**config.mk**
```make
export PLATFORM = ihp-sg13g2
export DESIGN_NAME = sprite_sequencer
export DESIGN_NICKNAME = d
export VERILOG_FILES = /design/src/rtl/sprite_sequencer.sv
export SDC_FILE = /design/constraint.sdc
export NUM_CORES = 1
export LEC_CHECK = 0
export ABC_AREA = 1
export BUFFER_PORTS_ARGS = -buffer_cell sg13g2_buf_4
export CORE_MARGIN = 22
export CORE_UTILIZATION = 31
export DETAILED_ROUTE_END_ITERATION = 8
export MAX_ROUTING_LAYER = Metal4
export PLACE_DENSITY = 0.48
export REMOVE_ABC_BUFFERS = 1
export SLEW_MARGIN = 10
export SYNTH_ARGS = -nofsm -noshare
export SYNTH_HDL_FRONTEND = slang
export SYNTH_SLANG_ARGS = --single-unit
```
**constraint.sdc**
```tcl
create_clock -name i_clk -period 4.2 [get_ports i_clk]
set_input_delay 0.21 -clock i_clk [delete_from_list [all_inputs] [get_ports i_clk]]
set_output_delay 0.21 -clock i_clk [all_outputs]
set_load 0.1 [all_outputs]
```
**src/rtl/sprite_sequencer.sv**
```systemverilog
// rtl/sprite_sequencer.sv - walks a sprite descriptor table once per frame and drives sprite_render.
// Optional watchdog on the render wait: define SPRITE_SEQ_TIMEOUT_EN.
module sprite_sequencer #(
  parameter int CORDW       = 10,
  parameter int MAX_SPRITES = 16,
  parameter int SPR_ID_W    = 4,
  parameter int TIMEOUT_CYC = 70000
) (
  input  logic                                i_clk,
  input  logic                                i_rst,
  input  logic                                i_frame_start,
  input  logic                                i_wr_en,
  input  logic [$clog2(MAX_SPRITES)-1:0]      i_wr_idx,
  input  logic [1+SPR_ID_W+8+2*CORDW-1:0]     i_wr_data,
  output logic                                o_render_rst,
  output logic                                o_render_enable,
  output logic [CORDW-1:0]                    o_sx,
  output logic [CORDW-1:0]                    o_sy,
  output logic [7:0]                          o_sprite_scale,
  output logic [SPR_ID_W-1:0]                 o_sprite_id,
  input  logic                                i_render_finished,
`ifdef SPRITE_SEQ_TIMEOUT_EN
  output logic                                o_timeout_err,
`endif
  output logic                                o_busy,
  output logic                                o_frame_done,
  output logic [$clog2(MAX_SPRITES)-1:0]      o_cur_idx
);

  localparam int IDXW = $clog2(MAX_SPRITES);
  localparam int DW   = 1 + SPR_ID_W + 8 + 2 * CORDW;

  localparam logic [2:0] S_IDLE  = 3'd0;
  localparam logic [2:0] S_FETCH = 3'd1;
  localparam logic [2:0] S_SETUP = 3'd2;
  localparam logic [2:0] S_RUN   = 3'd3;
  localparam logic [2:0] S_NEXT  = 3'd4;
  localparam logic [2:0] S_DONE  = 3'd5;

  logic [2:0]             r_state;
  logic [2:0]             w_next;
  logic [MAX_SPRITES-1:0] r_valid;
  logic [DW-2:0]          r_desc [MAX_SPRITES];
  logic [DW-2:0]          w_entry;
  logic [CORDW-1:0]       w_x;
  logic [CORDW-1:0]       w_y;
  logic [7:0]             w_scale;
  logic [SPR_ID_W-1:0]    w_id;
  logic                   w_live;
  logic                   w_last;
  logic                   w_abort;

  // Only the valid bits need a reset; payload fields are don't-care until written.
  always_ff @(posedge i_clk or posedge i_rst) begin
    if (i_rst) begin
      r_valid <= '0;
    end else if (i_wr_en) begin
      r_valid[i_wr_idx] <= i_wr_data[DW-1];
    end
  end

  always_ff @(posedge i_clk) begin
    if (i_wr_en) begin
      r_desc[i_wr_idx] <= i_wr_data[DW-2:0];
    end
  end

  assign w_entry = r_desc[o_cur_idx];
  assign w_x     = w_entry[CORDW-1:0];
  assign w_y     = w_entry[2*CORDW-1:CORDW];
  assign w_scale = w_entry[2*CORDW+7:2*CORDW];
  assign w_id    = w_entry[2*CORDW+8+SPR_ID_W-1:2*CORDW+8];
  assign w_live  = r_valid[o_cur_idx] && (w_scale != 8'd0);
  assign w_last  = (o_cur_idx == IDXW'(MAX_SPRITES - 1));

`ifdef SPRITE_SEQ_TIMEOUT_EN
  localparam int TCW = $clog2(TIMEOUT_CYC + 1);
  logic [TCW-1:0] r_tcnt;
  logic           w_tmo_hit;
  assign w_tmo_hit = (r_tcnt == TCW'(TIMEOUT_CYC - 1));
`endif

  always_comb begin
    w_next  = r_state;
    w_abort = 1'b0;
    case (r_state)
      S_IDLE:  if (i_frame_start) w_next = S_FETCH;
      S_FETCH: w_next = w_live ? S_SETUP : S_NEXT;
      S_SETUP: w_next = S_RUN;
      S_RUN: begin
        if (i_render_finished) begin
          w_next = S_NEXT;
        end
`ifdef SPRITE_SEQ_TIMEOUT_EN
        else if (w_tmo_hit) begin
          w_next  = S_NEXT;
          w_abort = 1'b1;
        end
`endif
      end
      S_NEXT:  w_next = w_last ? S_DONE : S_FETCH;
      S_DONE:  w_next = S_IDLE;
      default: w_next = S_IDLE;
    endcase
  end

  // Outputs are decoded from the next state so they line up with the state register.
  always_ff @(posedge i_clk or posedge i_rst) begin
    if (i_rst) begin
      r_state         <= S_IDLE;
      o_render_rst    <= 1'b1;
      o_render_enable <= 1'b0;
      o_sx            <= '0;
      o_sy            <= '0;
      o_sprite_scale  <= '0;
      o_sprite_id     <= '0;
      o_busy          <= 1'b0;
      o_frame_done    <= 1'b0;
      o_cur_idx       <= '0;
    end else begin
      r_state         <= w_next;
      o_render_rst    <= (w_next != S_RUN);
      o_render_enable <= (w_next == S_RUN);
      o_busy          <= (w_next != S_IDLE);
      o_frame_done    <= (w_next == S_DONE);
      if (r_state == S_IDLE && i_frame_start) begin
        o_cur_idx <= '0;
      end else if (r_state == S_NEXT && !w_last) begin
        o_cur_idx <= o_cur_idx + 1'b1;
      end
      if (r_state == S_FETCH && w_live) begin
        o_sx           <= w_x;
        o_sy           <= w_y;
        o_sprite_scale <= w_scale;
        o_sprite_id    <= w_id;
      end
    end
  end

`ifdef SPRITE_SEQ_TIMEOUT_EN
  always_ff @(posedge i_clk or posedge i_rst) begin
    if (i_rst) begin
      r_tcnt        <= '0;
      o_timeout_err <= 1'b0;
    end else begin
      if (r_state == S_SETUP) begin
        r_tcnt <= '0;
      end else if (r_state == S_RUN) begin
        r_tcnt <= r_tcnt + 1'b1;
      end
      if (w_abort) begin
        o_timeout_err <= 1'b1;
      end
    end
  end
`endif

endmodule

```
==> flow_summary.ini, run 1 <==
[flow_run]
maxCapViolCount = 0

[cells_and_area]
drive_gt1_share_pct = 6.85
final_cell_mix = 636 x nand2_1, 571 x dfrbpq_1, 567 x o21ai_1
num_antenna_cells = 0
nFillCells = 9982
layout.cells.most_common = nand2_1
area_growth_pct = 19.6
final_cell_area_um2 = 58100
final_nets = 3829

[route]
drt_drc_violations_left = 0
drt_wl_total_um = 116000
detail_route.wirelength.metal2_um = 57200
drt-vias-per-instance = 5.68
metal3_wirelength_um = 57300
drtAntennaViolNets = 0
wl_metal4_um = 1140
num_vias = 21531
drtPass1Iterations = 5
wl_per_cell_um = 30.5
drt-initial-drc-count = 840

[yosys]
syn_inst = 2987
synth_area_leaders = dfrbpq_1 58%, o21ai_1 11%, nand2_1 9.5%, nor2_1 3.4%, a21oi_1 2.7%
netlist_area_um2 = 48600
yosys.cell_types.count = 27
yosysSeqAreaShare_pct = 57.6
yosysTopAreaCell = dfrbpq_1
yosys_register_bits = 571
synth_top_area_share_pct = 57.6
postSynthAreaPerCell_um2 = 16.3
yosys_warnings = 1

[clock_tree]
htreeDepth = 4
numCtsBuffers = 89
worstSkewPairLatency_ns = 0.35
cts_root_buf = buf_16
cts_setup_buffers = 0
path_clk_slew_ns = 0.02
cts_resized = 0
clock-sinks = 571
max-clock-path-buffers = 3
cts_tree = done

[sta]
setup_slack_ns = 1.28
hold_viol_final = 0
setup_viol = 0
drv_fanout = 1
fmax_mhz = 343
worstMarginPinSlew_ns = 0.556
period_share_pct = 69.5
fin_skew_ns = 0.0124
slew_violations = 0
rsz0062_at_grt = no
fin_crit_ns = 2.92
slew_headroom_pct = 77.8

[grt]
grt_pass1_wl_um = 169000
grt_max_degree = 17
grt_pass1_vias = 22569
grt_overflow = 0
grt_usage_pct = 10.6
antenna_found_initial = 0

[critical_path]
cp.required_ns = 4.42
worstPathMaxFanout = 8
start_kind = flip-flop
worst_ep_arrival_time_ns = 3.14
critPathKind = reg -> reg
endpoint_kind = flip-flop

[outcome]
violations = max-fanout violations
status = complete, but fails checks

[floorplan]
coreArea_um2 = 155000
taps = 0
rows = 104
dieWidth_um = 440
start_util_pct = 31.2
die_h_um = 440
ios = 82
fp.dieArea_um2 = 193000

[power_and_ir_drop]
ir_drop_v = 0.0108
power_density_nw_per_um2 = 311
total_power_mw = 18.1
p_leak_nw = 6370

[placed_design]
gp_congestion = 0.594
dp_slack_ns = 1.24
io_buffers = 81
placedInstanceArea_um2 = 53500
dp_hpwl_um = 88100

[worst_hold_path]
hold_class = in -> reg
worst max-delay path: stages, from the launching register on:
cell,delay (ns)
dfrbpq_1,0.30
inv_8,0.05
buf_1,0.15
nor2_2,0.19
buf_1,0.17
buf_1,0.21
buf_1,0.27
nand3_1,0.12
nand3_1,0.06
nor2b_1,0.05
nor2_2,0.10
nand2_2,0.06
nor2_2,0.07
nand2_2,0.12
nand3_1,0.17
buf_1,0.26
buf_1,0.28
nand2_2,0.10
nand2_2,0.04
state kept, by name, indices dropped and copies added, names as in the netlist:
signal and cells:
o_sprite_id 4, o_sx 10, o_busy 1, o_sprite_scale 8
o_render_rst 1, o_cur_idx 4, o_frame_done 1, r_valid 16
r_desc 512, o_render_enable 1, o_sy 10, r_state 3
path summary, 6_finish.rpt:
path                                start              to  slack [ns]  cells after the start
setup / recovery             o_cur_idx[0]         o_sy[3]        1.28                     18
hold / removal              i_wr_data[24]   r_desc[9][24]        0.06                      3
setup reg to reg             o_cur_idx[0]         o_sy[3]        1.28                     18
hold reg to reg            r_desc[12][29]  r_desc[12][29]        0.28                      2
max in group asynchronous           i_rst         o_sy[6]        2.89                      6
min in group asynchronous           i_rst         o_sx[6]        0.21                      2
logic make-up (layout without fill, tap and decap cells):
| family | after synthesis | in the layout | share of synthesized area (%) |
|---|---|---|---|
| and+or+nand+nor | 1313 | 1313 | 21.9 |
| buffers and inverters | 371 | 667 | 6.74 |
| AOI/OAI and AO/OA | 731 | 731 | 13.8 |
| other | 1 | 512 | 0.0149 |
| DFF | 571 | 571 | 57.6 |
Yosys cell counts:
library cell and n:
nor2_2 12, buf_4 15, a22oi_1 20, nor2b_1 16, nand3_1 101, buf_1 144
o21ai_1 567, tiehi 1, inv_1 104, inv_2 2, and3_1 2, nor3_1 93
inv_8 1, nand2b_1 83, buf_8 19, buf_16 5, nor4_1 32, a21oi_1 142
nand4_1 43, dfrbpq_1 571, inv_4 1, nand2_1 636, buf_2 80, and2_1 2
nor2_1 229, nand2_2 64, a221oi_1 2
through the flow:
step	TNS [ns]	hold WS (ns)	utilization, %	std cells
floorplan	-30.34	0.266	-	3235
global route	0	0.00322	37.3	3794
detailed placement	0	0.279	34.4	3686
finish	0	0.0592	37.3	3794
global placement	0	0.275	34.4	3686
CTS	0	0.000645	37.3	3794
repair_timing:
| item | 4_1_cts | 5_1_grt |
|---|---|---|
| endpoints found under the setup margin | 0 | 0 |
| hold endpoints to repair | 10 | 0 |
| hold buffers | 10 | 0 |
power by group:
part           internal (mW)  switching (mW)  total (mW)
sequential              8.93           0.510        9.44
combinational           1.15            2.36        3.51
clock                   3.39            1.74        5.14
metal layers:
metal / share of wire [%] / global-route usage, % / vias to the layer above
Metal4: 0.99 / 0.00215 / 0
Metal1: - / - / 11445
Metal2: 49 / 17.0 / 9911
Metal3: 50 / 13.9 / 175
Metal5: 0 / - / -
final cells by class:
type | instances | area, um2 | area share (%)
Sequential cell | 571 | 28000 | 48.2
Multi-Input combinational cell | 2044 | 17300 | 29.8
Clock buffer | 98 | 4450 | 7.65
Timing Repair Buffer | 461 | 4030 | 6.93
Tie cell | 512 | 3720 | 6.40
Inverter | 108 | 610 | 1.05
Power figures use the tool's default switching activity.
==> run 2: changes to the inputs <==
--- a/config.mk
+++ b/config.mk
@@ -11,7 +11,7 @@
 export CORE_UTILIZATION = 31
 export DETAILED_ROUTE_END_ITERATION = 8
 export MAX_ROUTING_LAYER = Metal4
-export PLACE_DENSITY = 0.48
+export PLACE_DENSITY = 0.49
 export REMOVE_ABC_BUFFERS = 1
 export SLEW_MARGIN = 10
 export SYNTH_ARGS = -nofsm -noshare
==> constraint.sdc (replaced) <==
create_clock -name i_clk -period 2.5 [get_ports i_clk]
set_input_delay 0.125 -clock i_clk [delete_from_list [all_inputs] [get_ports i_clk]]
set_output_delay 0.125 -clock i_clk [all_outputs]
set_load 0.1 [all_outputs]
==> flow_summary.ini, run 2 (synthesis results as in run 1) <==
[route]
wl_metal4_um = 1910
wl_per_cell_um = 30.6
drt_drc_violations_left = 0
drt-vias-per-instance = 5.73
drt-initial-drc-count = 992
drtAntennaViolNets = 0
drt_wl_total_um = 117000
detail_route.wirelength.metal2_um = 58300
num_vias = 22010
metal3_wirelength_um = 57200
drtPass1Iterations = 5

[cells_and_area]
drive_gt1_share_pct = 7.57
largest_reg_flops = 512
register_area_um2 = 28000
final_cell_area_um2 = 58700
reg_top3 = r_desc: 512 flops, r_valid: 16 flops
final_util_pct = 37.8
top_register = r_desc
final_nets = 3879
area_growth_pct = 20.9
layout.cells.most_common = nand2_1
instances_no_fill = 3844
final_cell_mix = 636 x nand2_1, 571 x dfrbpq_1, 567 x o21ai_1
num_antenna_cells = 0
multi_input_comb_area_um2 = 17300
nFillCells = 9914

[power_and_ir_drop]
ir_drop_v = 0.0120
power_density_nw_per_um2 = 519
p_leak_nw = 6350
total_power_mw = 30.5

[sta]
slew_headroom_pct = 79.5
drv_fanout = 1
slew_violations = 0
worstMarginPinSlew_ns = 0.515
whs_ns = 0.0626
setup_viol = 0
fin_setup_tns_ns = 0
fmax_mhz = 439
fin_crit_ns = 2.28
fin_skew_ns = 0.00737
period_share_pct = 91.2
hold_viol_final = 0
rsz0062_at_grt = no
setup_slack_ns = 0.221

[floorplan]
rows = 104
dieWidth_um = 440
fp.dieArea_um2 = 193000
die_h_um = 440
start_util_pct = 31.2
ios = 82
taps = 0
coreArea_um2 = 155000

[clock_tree]
cts_setup_buffers = 0
cts_tree = done
cts_root_buf = buf_16
clock-sinks = 571
worstSkewPairLatency_ns = 0.34
numCtsBuffers = 89
path_clk_slew_ns = 0.03
max-clock-path-buffers = 3
htreeDepth = 4

[critical_path]
rr_startpoint = o_cur_idx[0]
critPathKind = reg -> reg
slowest_delay_ns = 0.26
critPathMostFrequentCell = buf_1
cp.required_ns = 2.72
endpoint_kind = flip-flop
slowest_stage = buf_1
start_kind = flip-flop
worstPathMaxFanout = 8
worst_ep_arrival_time_ns = 2.50
cp_cell_sequence = nand2_1 -> buf_1 -> buf_1 -> buf_2 -> buf_1 -> buf_1 -> o21ai_1 -> nor3_1 -> nor3_1 -> a21oi_1 -> nand4_1 -> nand2_2
crit_start = o_cur_idx[0]

[placed_design]
dp_hpwl_um = 89100
io_buffers = 81
place_inst = 3715
gp_congestion = 0.594
dp_slack_ns = 0.164
placedInstanceArea_um2 = 53700

[worst_hold_path]
hold_class = in -> reg
min_from = i_render_finished

[outcome]
status = complete, but fails checks
violations = max-fanout violations

[grt]
grt_pass1_vias = 22725
grt_max_degree = 17
grt_usage_pct = 10.7
antenna_found_initial = 0
grt_overflow = 0
grt_pass1_wl_um = 171000

[flow_run]
maxCapViolCount = 0
## run 2: changes by cell type in the layout (fill, tap and decap cells not counted), sizes merged
cell,change
buf,+29
dlygate4sd3,+21
## run 2: worst paths after layout
kind / endpoint / slack (ns) / cells after the start
max: o_sy[7] / 0.22 / 12
min: o_render_rst / 0.06 / 4
max reg2reg: o_sy[7] / 0.22 / 12
min reg2reg: r_desc[14][14] / 0.28 / 2
max in group asynchronous: o_sprite_scale[2] / 1.68 / 4
min in group asynchronous: r_state[1] / 0.15 / 2
## run 2: metal layers
metal   vias up  track usage [%]  part of all wire [%]
Metal2    10177             17.6                    50
Metal5        -                -                     0
Metal1    11551                -                     -
Metal3      282             13.8                    49
Metal4        0                0                   1.6
## run 2: layout make-up
cell class | count | area share (%)
Sequential cell | 571 | 47.7
Multi-Input combinational cell | 2044 | 29.5
Tie cell | 512 | 6.33
Timing Repair Buffer | 511 | 7.93
Clock buffer | 98 | 7.57
Inverter | 108 | 1.04
## run 2: critical path, delay by kind of cell (launching register included)
kind / cells / cell delay, ns
flip-flops: 1 / 0.25
buffers and inverters: 5 / 1.16
AO/OA/AOI/OAI: 2 / 0.22
AND/OR/NAND/NOR: 5 / 0.53
## run 2: what timing repair did
item / CTS / global route
hold buffers: 31 / 0
hold endpoints to repair: 59 / 0
setup endpoints to repair: 0 / 3
gates resized for setup: 0 / 2
## run 2: where the power goes
| group | switching (mW) | internal (mW) |
|---|---|---|
| registers | 0.780 | 15.0 |
| clock network | 2.92 | 5.69 |
| logic | 4.05 | 2.01 |
==> run 3: changes to the inputs <==
--- a/config.mk
+++ b/config.mk
@@ -9,6 +9,7 @@
 export BUFFER_PORTS_ARGS = -buffer_cell sg13g2_buf_4
 export CORE_MARGIN = 22
 export CORE_UTILIZATION = 31
+export CTS_BUF_LIST = sg13g2_buf_4 sg13g2_buf_8
 export DETAILED_ROUTE_END_ITERATION = 8
 export MAX_ROUTING_LAYER = Metal4
 export PLACE_DENSITY = 0.49
==> flow_summary.ini, run 3 (synthesis results as in run 1) <==
[clock_tree]
cts_tree = done
worstSkewPairLatency_ns = 0.39
cts_root_buf = buf_8
clock-sinks = 571
max-clock-path-buffers = 3
numCtsBuffers = 89
path_clk_slew_ns = 0.04
htreeDepth = 4

[power_and_ir_drop]
p_leak_nw = 6410
total_power_mw = 27.1
power_density_nw_per_um2 = 479
ir_drop_v = 0.0115

[critical_path]
start_kind = flip-flop
critPathKind = reg -> reg
endpoint_kind = flip-flop
crit_start = o_cur_idx[0]
worstRegToRegCells = 12
worst_ep_arrival_time_ns = 2.58
ff2ff_setup_slack_ns = 0.19
crit_path_end = o_sy[9]
worstPathMaxFanout = 8
cp.required_ns = 2.76
rr_startpoint = o_cur_idx[0]
r2r_end = o_sy[9]

[floorplan]
ios = 82
rows = 104
coreArea_um2 = 155000
dieWidth_um = 440
die_h_um = 440
fp.dieArea_um2 = 193000
start_util_pct = 31.2
taps = 0

[sta]
slew_violations = 0
fin_skew_ns = 0.0129
setup_viol = 0
fin_crit_ns = 2.31
hold_viol_final = 0
period_share_pct = 92.6
rsz0062_at_grt = no
worstMarginPinSlew_ns = 0.533
drv_fanout = 1
slew_headroom_pct = 78.7
fmax_mhz = 432
whs_ns = 0.106

[placed_design]
place_inst = 3715
gp_congestion = 0.594
io_buffers = 81
dp_hpwl_um = 89100
placedInstanceArea_um2 = 53700

[cells_and_area]
final_cell_area_um2 = 56600
final_util_pct = 36.4
final_nets = 3883
top_register = r_desc
final_cell_mix = 636 x nand2_1, 571 x dfrbpq_1, 567 x o21ai_1
instances_no_fill = 3850
largest_reg_flops = 512
layout.cells.most_common = nand2_1
area_growth_pct = 16.7
num_antenna_cells = 0
reg_top3 = r_desc: 512 flops, r_valid: 16 flops
drive_gt1_share_pct = 7.56

[route]
wl_per_cell_um = 30.4
drt-initial-drc-count = 911
drt-vias-per-instance = 5.70
drtPass1Iterations = 4
num_vias = 21942
drtAntennaViolNets = 0
drt_drc_violations_left = 0
drt_wl_total_um = 117000

[grt]
grt_pass1_wl_um = 171000
grt_usage_pct = 10.7
grt_pass1_vias = 22766
antenna_found_initial = 0
grt_overflow = 0
grt_max_degree = 17

[outcome]
violations = max-fanout violations
status = complete, but fails checks

[flow_run]
maxCapViolCount = 0

[worst_hold_path]
hold_class = in -> async
-- run 3: cell count changes in the layout (fill, tap and decap cells not counted), sizes merged --
cell and change:
inv +2, dlygate4sd3 +4
-- run 3: cell type report --
type	count	area, um2
repair buffers	515	4720
multi-input cells	2044	17300
clock inverters	2	10.9
fillers	10077	98800
clock buffers	98	2310
flip-flops and latches	571	28000
inverters	108	610
tie cells	512	3720
-- run 3: critical path, stage by stage (launching register included) --
cell and delay (ns):
dfrbpq_1 0.25, nand2_1 0.12, buf_1 0.25, buf_1 0.26
buf_2 0.21, buf_1 0.20, buf_1 0.24, o21ai_1 0.11
nor3_1 0.13, nor2_1 0.06, a21oi_1 0.14, nand4_1 0.14
nand2_1 0.06
-- run 3: per-layer routing --
| metal | wire [um] | global-route usage [%] | up-vias |
|---|---|---|---|
| Metal1 | - | - | 11552 |
| Metal2 | 58100 | 17.5 | 10140 |
| Metal3 | 57400 | 13.9 | 250 |
| Metal4 | 1610 | 0.00215 | 0 |
| Metal5 | 0 | - | - |
-- run 3: worst min path at each step --
stage	startpoint	endpoint	depth (start not counted)
floorplan	i_wr_data[10]	r_desc[13][10]	2
CTS	i_rst	r_state[1]	2
global placement	r_desc[12][15]	r_desc[12][15]	2
finish	i_rst	r_state[1]	2
detailed placement	r_desc[14][19]	r_desc[14][19]	2
global route	i_rst	r_state[1]	2
-- run 3: report_power, final --
part	switching (mW)	internal, mW	total (mW)
logic	4.04	2.01	6.05
clock network	2.44	2.88	5.33
registers	0.777	15.0	15.7
total	7.26	19.9	27.1
-- run 3: what timing repair did --
action,4_1_cts,5_1_grt
resized for setup,0,2
setup endpoints to repair,0,3
endpoints found under the hold margin,83,0
setup buffers,0,0
hold buffers,35,0
-- run 3: through the flow --
| step | TNS, ns | setup slack [ns] |
|---|---|---|
| floorplan | -94.84 | -2.64 |
| global placement | 0 | 0.194 |
| detailed placement | 0 | 0.164 |
| CTS | 0 | 0.142 |
| global route | 0 | 0.00701 |
| finish | 0 | 0.185 |
